File: src/rtl/vedic_mac_accumulator.sv
// Streaming multiply-accumulate stage: registered operands, Vedic 32x32 product,
// wide accumulator with sticky overflow, and a valid/ready burst-result port.

module vedic_mul #(
    parameter int W = 32
) (
    input  logic [W-1:0]   a_i,
    input  logic [W-1:0]   b_i,
    output logic [2*W-1:0] p_o
);
    generate
        if (W == 2) begin : g_base
            logic c_s;
            assign c_s    = (a_i[1] & b_i[0]) & (a_i[0] & b_i[1]);
            assign p_o[0] = a_i[0] & b_i[0];
            assign p_o[1] = (a_i[1] & b_i[0]) ^ (a_i[0] & b_i[1]);
            assign p_o[2] = (a_i[1] & b_i[1]) ^ c_s;
            assign p_o[3] = (a_i[1] & b_i[1]) & c_s;
        end else begin : g_rec
            localparam int H = W / 2;
            logic [W-1:0] pll_s;
            logic [W-1:0] plh_s;
            logic [W-1:0] phl_s;
            logic [W-1:0] phh_s;
            logic [W:0]   mid_s;

            vedic_mul #(.W(H)) u_ll (.a_i(a_i[H-1:0]), .b_i(b_i[H-1:0]), .p_o(pll_s));
            vedic_mul #(.W(H)) u_lh (.a_i(a_i[H-1:0]), .b_i(b_i[W-1:H]), .p_o(plh_s));
            vedic_mul #(.W(H)) u_hl (.a_i(a_i[W-1:H]), .b_i(b_i[H-1:0]), .p_o(phl_s));
            vedic_mul #(.W(H)) u_hh (.a_i(a_i[W-1:H]), .b_i(b_i[W-1:H]), .p_o(phh_s));

            // Vertical-and-crosswise: the two cross products land on the middle half.
            assign mid_s = {1'b0, plh_s} + {1'b0, phl_s};
            assign p_o   = {phh_s, pll_s} + {{(H-1){1'b0}}, mid_s, {H{1'b0}}};
        end
    endgenerate
endmodule

module vedic_multiplier_32x32 (
    input  logic [31:0] a_i,
    input  logic [31:0] b_i,
    output logic [63:0] p_o
);
    vedic_mul #(.W(32)) u_core (.a_i(a_i), .b_i(b_i), .p_o(p_o));
endmodule

module vedic_mac_accumulator #(
    parameter int ACC_W = 80
) (
    input  logic             clk,
    input  logic             rst,
    input  logic             in_valid,
    output logic             in_ready,
    input  logic [31:0]      a,
    input  logic [31:0]      b,
    input  logic             in_last,
    output logic             out_valid,
    input  logic             out_ready,
    output logic [ACC_W-1:0] acc_out,
    output logic [15:0]      out_count,
    output logic             overflow
);
    typedef enum logic [1:0] {
        ST_RUN   = 2'd0,
        ST_DRAIN = 2'd1,
        ST_DONE  = 2'd2
    } state_e;

    state_e             state_q, state_d;
    logic               in_ready_q;
    logic               out_valid_q;
    logic [31:0]        a_q, b_q;
    logic               s1_vld_q, s1_last_q;
    logic [63:0]        prod_q;
    logic               s2_vld_q, s2_last_q;
    logic [ACC_W-1:0]   acc_q, acc_d;
    logic [15:0]        cnt_q, cnt_d;
    logic               ovf_q, ovf_d;
    logic [63:0]        product_s;
    logic [ACC_W:0]     sum_s;
    logic               accept_s;
    logic               handshake_s;

    assign accept_s    = in_valid & in_ready_q;
    assign handshake_s = out_valid_q & out_ready;

    vedic_multiplier_32x32 u_mul (.a_i(a_q), .b_i(b_q), .p_o(product_s));

    // Burst control: next state.
    always_comb begin
        state_d = state_q;
        case (state_q)
            ST_RUN: begin
                if (accept_s && in_last) begin
                    state_d = ST_DRAIN;
                end else begin
                    state_d = ST_RUN;
                end
            end
            ST_DRAIN: begin
                if (s2_vld_q && s2_last_q) begin
                    state_d = ST_DONE;
                end else begin
                    state_d = ST_DRAIN;
                end
            end
            ST_DONE: begin
                if (handshake_s) begin
                    state_d = ST_RUN;
                end else begin
                    state_d = ST_DONE;
                end
            end
            default: state_d = ST_RUN;
        endcase
    end

    // Accumulator, saturating term count and sticky carry-out.
    always_comb begin
        sum_s = {1'b0, acc_q} + (ACC_W+1)'(prod_q);
        acc_d = acc_q;
        cnt_d = cnt_q;
        ovf_d = ovf_q;
        if (handshake_s) begin
            acc_d = {ACC_W{1'b0}};
            cnt_d = 16'd0;
            ovf_d = 1'b0;
        end else if (s2_vld_q) begin
            acc_d = sum_s[ACC_W-1:0];
            ovf_d = ovf_q | sum_s[ACC_W];
            if (cnt_q != 16'hFFFF) begin
                cnt_d = cnt_q + 16'd1;
            end else begin
                cnt_d = cnt_q;
            end
        end else begin
            acc_d = acc_q;
        end
    end

    // State and handshake flags; in_ready is held low for the whole reset.
    always_ff @(posedge clk or posedge rst) begin
        if (rst) begin
            state_q     <= ST_RUN;
            in_ready_q  <= 1'b0;
            out_valid_q <= 1'b0;
        end else begin
            state_q     <= state_d;
            in_ready_q  <= (state_d == ST_RUN);
            out_valid_q <= (state_d == ST_DONE);
        end
    end

    // S1 operand and S2 product pipeline registers.
    always_ff @(posedge clk or posedge rst) begin
        if (rst) begin
            a_q       <= 32'd0;
            b_q       <= 32'd0;
            s1_vld_q  <= 1'b0;
            s1_last_q <= 1'b0;
            prod_q    <= 64'd0;
            s2_vld_q  <= 1'b0;
            s2_last_q <= 1'b0;
        end else begin
            s1_vld_q <= accept_s;
            s2_vld_q <= s1_vld_q;
            if (accept_s) begin
                a_q       <= a;
                b_q       <= b;
                s1_last_q <= in_last;
            end
            if (s1_vld_q) begin
                prod_q    <= product_s;
                s2_last_q <= s1_last_q;
            end
        end
    end

    // S3 accumulator registers.
    always_ff @(posedge clk or posedge rst) begin
        if (rst) begin
            acc_q <= {ACC_W{1'b0}};
            cnt_q <= 16'd0;
            ovf_q <= 1'b0;
        end else begin
            acc_q <= acc_d;
            cnt_q <= cnt_d;
            ovf_q <= ovf_d;
        end
    end

    assign in_ready  = in_ready_q;
    assign out_valid = out_valid_q;
    assign acc_out   = acc_q;
    assign out_count = cnt_q;
    assign overflow  = ovf_q;
endmodule

File: config.mk
export PLATFORM = asap7
export DESIGN_NAME = vedic_mac_accumulator
export DESIGN_NICKNAME = d
export VERILOG_FILES = /design/src/rtl/vedic_mac_accumulator.sv
export SDC_FILE = /design/constraint.sdc
export NUM_CORES = 2
export LEC_CHECK = 0
export ABC_CLOCK_PERIOD_IN_PS = 3030
export BUFFER_PORTS_ARGS = -buffer_cell BUFx2_ASAP7_75t_R
export CELL_PAD_IN_SITES_DETAIL_PLACEMENT = 0
export CELL_PAD_IN_SITES_GLOBAL_PLACEMENT = 1
export CORE_UTILIZATION = 35
export CORNER = TC
export DETAILED_ROUTE_END_ITERATION = 10
export GPL_TIMING_DRIVEN = 0
export PLACE_DENSITY = 0.58
export RECOVER_POWER = 25
export SLEW_MARGIN = 10
export SYNTH_ARGS = -nofsm -noshare
export SYNTH_HDL_FRONTEND = slang
export SYNTH_SLANG_ARGS = --single-unit
File: constraint.sdc
# times in ps, capacitances in fF
create_clock -name clk -period 3030 [get_ports clk]
set_input_delay 606 -clock clk [delete_from_list [all_inputs] [get_ports clk]]
set_output_delay 606 -clock clk [all_outputs]
set_load 5 [all_outputs]
; Word-level counts from Yosys, hierarchy flattened
; Index checks and enable logic that the tools add are counted.
[classes]
n_addsub = 172
multipliers = 0
div_mod_pow = 0
magnitude_cmp = 0
n_eq_ne = 4
shifts = 0
mux = 11
bitwise_logic = 2051
n_reduce_logical = 7
[op_table]
columns = cell, n
row1 = $and 1x1->1, 1538
row2 = $add 8x7->8, 64
row3 = $xor 1x1->1, 512
row4 = $add 4x4->5, 64
row5 = $add 16x13->16, 16
row6 = $mux 80, 2
row7 = $add 8x8->9, 16
row8 = $add 32x25->32, 4
row9 = $add 80x64->81, 1
row10 = $add 16x16->17, 4
row11 = $add 64x49->64, 1
row12 = $mux 16, 3
row13 = $add 32x32->33, 1
row14 = $add 16x1->16 const B, 1
row15 = $ne 16x16->1 const B, 1
row16 = $pmux 2 s3, 1
row17 = $eq 2x2->1 const B, 2
row18 = $logic_not 2->1, 2
row19 = $mux 2, 2
row20 = $reduce_bool 2->1, 2
row21 = $mux 1, 3
row22 = $eq 2x1->1 const B, 1
row23 = $logic_and 1x1->1, 2
row24 = $reduce_and 2->1, 1
row25 = $or 1x1->1, 1
[totals]
reg_bits = 233
latch_bits = 0
mem_bits_rw = 0
mem_bits_ro = 0
wordCells = 2258
memories = 0

; Longest topological paths before layout
[logic_depth]
ltp_word = 11
ltp_mapped = 53
ltp_nobuf = 46

; Cells and area by module
; Synthesis repeated with hierarchy kept, for this count alone.
[unflattened]
hier_cells = 9417
area_unflattened_um2 = 1127.632
[modules_own_cells]
columns = mod, instances, cells_per_inst, area_each_um2, seq_area_each_um2
row1 = vedic_mac_accumulator, 1, 1914, 251.374, 87.947
row2 = vedic_mul (u_mul.u_core.g_rec.u_hh.g_rec.u_hh ...), 15, 123, 14.682, 0.000
row3 = vedic_mul (u_mul.u_core.g_rec.u_hh.g_rec.u_hh.g_rec.u_hh ...), 59, 27, 3.295, 0.000
row4 = vedic_mul (u_mul.u_core.g_rec.u_hh.g_rec.u_hh.g_rec.u_hh.g_rec.u_hh ...), 256, 7, 0.758, 0.000
row5 = vedic_mul (u_mul.u_core.g_rec.u_hh ...), 4, 314, 36.873, 0.000
row6 = vedic_mul (u_mul.u_core), 1, 768, 89.565, 0.000
row7 = vedic_mul (u_mul.u_core.g_rec.u_hh.g_rec.u_hh.g_rec.u_hl ...), 5, 27, 3.324, 0.000
row8 = vedic_mul (u_mul.u_core.g_rec.u_hh.g_rec.u_hl), 1, 114, 13.851, 0.000

; Least setup slack after synthesis
; No wires, ideal clock.
[synth_path]
kind = register to register
startpoint = register b_q[2]
endpoint = register prod_q[62]
setup_time_ps = 19.1
arrival_ps = 1706.5
required_time_ps = 3010.9
slack_ps = 1304.4
stages_incl_launch_ff = 50
path_buffers = 10
synth_period_minus_slack_ps = 1725.6
path_cell_list = DFFASRHQNx1 -> BUFx3 -> BUFx3 -> BUFx2 -> BUFx2 -> BUFx2 -> BUFx2 -> OR4x1 -> FAx1 -> FAx1 -> FAx1 -> XNOR2x2 -> XNOR2x2 -> FAx1 -> NOR2x1 -> OR3x1 -> OR4x1 -> OA21x2 -> (+14 left out) -> MAJx2 -> NAND2x1 -> AOI21x1 -> XNOR2x1 -> BUFx4f -> OR3x1 -> OA211x2 -> AO21x1 -> OR5x1 -> OA211x2 -> OA31x2 -> OA21x2 -> OA211x2 -> OR4x1 -> NAND2x1 -> BUFx6f -> AND3x4 -> OA31x2
[synth_via]
elab_chain_len = 11
elab_cells_between_ends = 126
cone_classes = add/sub: 30 / bitwise: 96
[synth_rtl]
columns = item, line_no
row1 = "start, declared", 72  ; logic [31:0] a_q, b_q;
row2 = "start signal, assigned", 158  ; b_q <= 32'd0;
row3 = "start signal, assigned", 169  ; b_q <= b;
row4 = $and 1x1->1, "14, 16"
row5 = $and 1x1->1, 14  ; assign c_s = (a_i[1] & b_i[0]) & (a_i[0] & b_i[1]);
row6 = $xor 1x1->1 / $and 1x1->1 (equally long branches), "17, 18"
row7 = $add 4x4->5, 33  ; assign mid_s = {1'b0, plh_s} + {1'b0, phl_s};
row8 = $add 8x7->8, 34  ; assign p_o = {phh_s, pll_s} + {{(H-1){1'b0}}, mid_s, {H{1'b0}}};
row9 = $add 8x8->9, 33
row10 = $add 16x13->16, 34
row11 = $add 16x16->17, 33
row12 = $add 32x25->32, 34
row13 = $add 32x32->33, 33
row14 = $add 64x49->64 *, 34
row15 = "end signal, assigned", 173  ; prod_q <= product_s;
row16 = "end, declared", 74  ; logic [63:0] prod_q;
; Every way passes the cells marked *; elsewhere a longest branch is shown, timed or not.
; A chain may end at the register's enable or synchronous reset.

; Worst setup path in the final report
[layout_path]
startpoint = register b_q[0]
endpoint = register prod_q[62]
; The elaborated chain is that of the path after synthesis.

==> results.txt <==
----------------------------------------------------
[Critical path]
  FF-to-FF Start ... b_q[0]
  Termination of the worst setup path ... prod_q[62]
  Setup Crit Path Kind ... flip-flop to flip-flop
  Worst Path Required ... just over 3000 ps
  Arrival time at the worst endpoint ... 2173 ps
  Worst stage delay on the critical path ... roughly 150 ps
  Reg2Reg Capture Point ... prod_q[62]
  Sort of element at the start of the critical path ... flip-flop
  Category of cells accounting for the largest share of critical-path delay ... simple AND/OR/NAND/NOR gates
  Worst reg-to-reg path cell count ... 48
  WP depth ... 48
  Cell at the slowest stage of the critical path ... FAx1
  Buffers & Inverters on Critical Path ... 11
  CP endpoint kind ... flip-flop
  Maximum fanout along the worst path ... 10
  Register-to-register setup slack ... a little over 900 ps
  Most frequent cell on the critical path ... BUFx2
  CP Launch Point ... b_q[0]

[Finish]
  Area of the multi-input gates ... 697 µm²
  Area taken by flip-flops and latches ... 87.9 µm²
  Antenna Cells ... 0
  Filler Cell Count ... between 10000 and 15000
  Share of cells above drive strength 1 ... 0.448
  NumNets Final ... 8257
  Share of the core filled with cells ... 0.371
  Area Growth Syn to Fin ... 5.48%
  Final Non-Filler Cells ... ~8000

[Job]
  Total of max-cap violations ... 0

[Synthesis]
  Adder and majority cell fraction of the synthesized area ... 0.174
  Cell taking the most area after synthesis ... FAx1
  Sequential share of the synthesized area ... 0.102
  Simple-gate share of the synthesized area ... 0.255
  Share of flip-flops with an asynchronous set or reset ... 1.00
  Count of state elements after synthesis ... ~230
  Synthesized-area fraction occupied by ao, oa, aoi and oai cells ... 0.215
  Most instantiated flip-flop cell in the synthesis netlist ... DFFASRHQNx1
  Post-Syn Area per Cell ... around 0.12 µm²
  Total number of yosys warnings ... 1
  Xor/xnor cell area share of the yosys netlist ... 0.167
  Area fraction of the dominant cell type after synthesis ... 0.131
  Post-Synthesis Cells ... ~7200
  Distinct cells, synth ... 53
  Synthesized cell area ... roughly 860 µm²
  Biggest area contributors in the synthesized netlist ... FAx1 (13%), XNOR2x2 (12%), DFFASRHQNx1 (10%)
  Combinational family with the most area after synthesis ... simple AND/OR/NAND/NOR gates

[Die]
  Chip height ... about 50 µm
  Overall die width ... between 50 and 60 µm
  Die Area ... approximately 0.0027 mm²
  Initial Utilization ... 0.351
  Ports placed on the boundary ... between 150 and 200
  Cell row count ... about 180
  Total core area ... about 0.0024 mm²

[Clocking]
  Number of buffers inserted during clock tree synthesis ... 19
  Total clock sinks ... between 200 and 250
  Worst-path clk slew ... about 16 ps
  Maximum clock insertion buffer count ... 3
  Clock latency of the later-clocked register in the worst-skew pair ... ~99 ps
  Post-CTS Resized ... 0
  Buffers inserted during post-CTS setup optimization ... 0
  Clock tree from TritonCTS ... done
  CTS H-tree lvls ... 1
  Clock Root Buffer ... BUFx16f
  CTS hold repair buffers ... 0

[GRT]
  Via count of the first global-routing pass ... ~62000
  GRT Total Usage ... 0.153
  Grt total ovfl ... 0
  First-pass GRT wire length ... 46600 µm
  Largest net degree at the start of global routing ... 46

[Run status]
  Result of the run ... complete, no violations

[STA]
  Final period utilization ... 0.692
  Worst slew pin tran ... around 270 ps
  Fin. Hold Viols ... 0
  TNS Setup ... 0 ps
  Unrepaired setup endpoints after global routing ... false
  Post-layout worst setup margin ... 933 ps
  Maximum operating frequency ... 0.477 GHz
  Clock skew after layout ... about 13 ps
  Max transition margin ... 0.151
  Setup violators final ... 0
  Max-slew violation count ... 0
  Fin crit period ... 2097 ps

[Detailed routing]
  Routed via count ... a little over 70000
  Final WL ... about 35000 µm
  Number of vias per cell after detailed routing ... 8.93
  Starting DRC count in detailed routing ... 1927
  Detailed-route DRC error count ... 0
  First-pass DRT Iterations ... 8
  Number of nets with antenna violations after routing ... 0
  Wirelength per Cell ... 4.34 µm

[Min path]
  Min-delay src ... overflow
  Type of the most critical hold path ... flip-flop to flip-flop

[Place]
  Routability congestion estimate from global placement ... roughly 0.70
  Post-Place Setup Slack ... 977 ps
  HPWL after DPL ... 29500 µm
  Count of port buffers added during placement ... between 150 and 200
  Cell count after placement ... between 8000 and 9000

----------------------------------------------------
area by class of cell:
cell class | instances | share of cell area
multi-input cells | 5658 | 0.769
repair buffers | 174 | 0.0150
well taps | 458 | 0.0147
clock inverters | 4 | 0.000805
clock buffers | 29 | 0.0103
flip-flops and latches | 232 | 0.0971
plain buffers | 524 | 0.0433
tie cells | 232 | 0.0112
inverters | 794 | 0.0384
cells in the final DEF, fill, tap and decap left out, types with 40 or more instances in the layout:
master	count
INVx1	793
XNOR2x2	669
BUFx2	666
NOR2x1	649
FAx1	553
OR2x2	453
OR3x1	331
OA211x2	330
OA21x2	315
NAND2x1	283
AO21x1	280
MAJx2	279
AND2x2	248
DFFASRHQNx1	232
TIEHIx1	232
XOR2x2	215
AND3x1	178
OAI21x1	151
OR4x1	138
AOI21x1	77
AOI211x1	45
AND4x1	43
AO211x2	40
per-layer routing:
layer / wire length (µm) / track usage / part of all wire
M3: 16900 / 0.311 / 0.48
M5: 1240 / 0.0322 / 0.035
M6: 105 / 0.00316 / 0.0030
M4: 4820 / 0.0724 / 0.14
M2: 12200 / 0.330 / 0.35
M7: 16 / 0.000641 / 0.00045
per-stage QoR:
step	cell area [µm²]	hold WS [ps]
floorplan	869	56.2
global placement	894	58.4
detailed placement	897	59.0
CTS	907	54.3
global route	906	60.7
finish	906	58.5
registers in the layout, indices dropped and copies added (netlist names):
register   count
acc_out       80
prod_q        64
a_q           32
b_q           32
out_count     16
in_ready       1
out_valid      1
overflow       1
s1_last_q      1
s1_vld_q       1
s2_last_q      1
s2_vld_q       1
state_q        1
Yosys cell counts (all sizes together), types with 151 or more instances:
cell,instances
INV,794
DFFASRHQN,232
FA,553
OA211,330
BUF,524
OR3,331
NOR2,649
XOR2,215
NAND2,283
AND2,251
OA21,315
XNOR2,677
AO21,284
OAI21,151
AND3,179
MAJ,279
OR2,453
kinds of logic after synthesis:
kind of cell,Yosys count
compound gates,1520
xor+xnor,892
fa+ha+maj,832
buf+inv,1318
flops,232
other cells,1
simple gates,2414
worst min-delay path by stage:
stage                  endpoint  slack (ps)  cells past startpoint
floorplan              overflow          56                      1
global route           overflow          61                      1
CTS                 acc_out[65]          54                      2
global placement       overflow          58                      1
detailed placement     overflow          59                      1
finish                 overflow          58                      1
worst reg2reg max path, delay by kind of cell, from the launching register on:
kind | cells | stage delay, ps
AND/OR/NAND/NOR | 16 | 608
adder cells (fa/ha/maj) | 9 | 596
buffers and inverters | 11 | 448
AO/OA/AOI/OAI | 11 | 350
flip-flops | 1 | 54
XOR/XNOR | 1 | 25
Power is not shown: default switching activity piles up to over one toggle a cycle in this logic, so the estimate is an artifact.
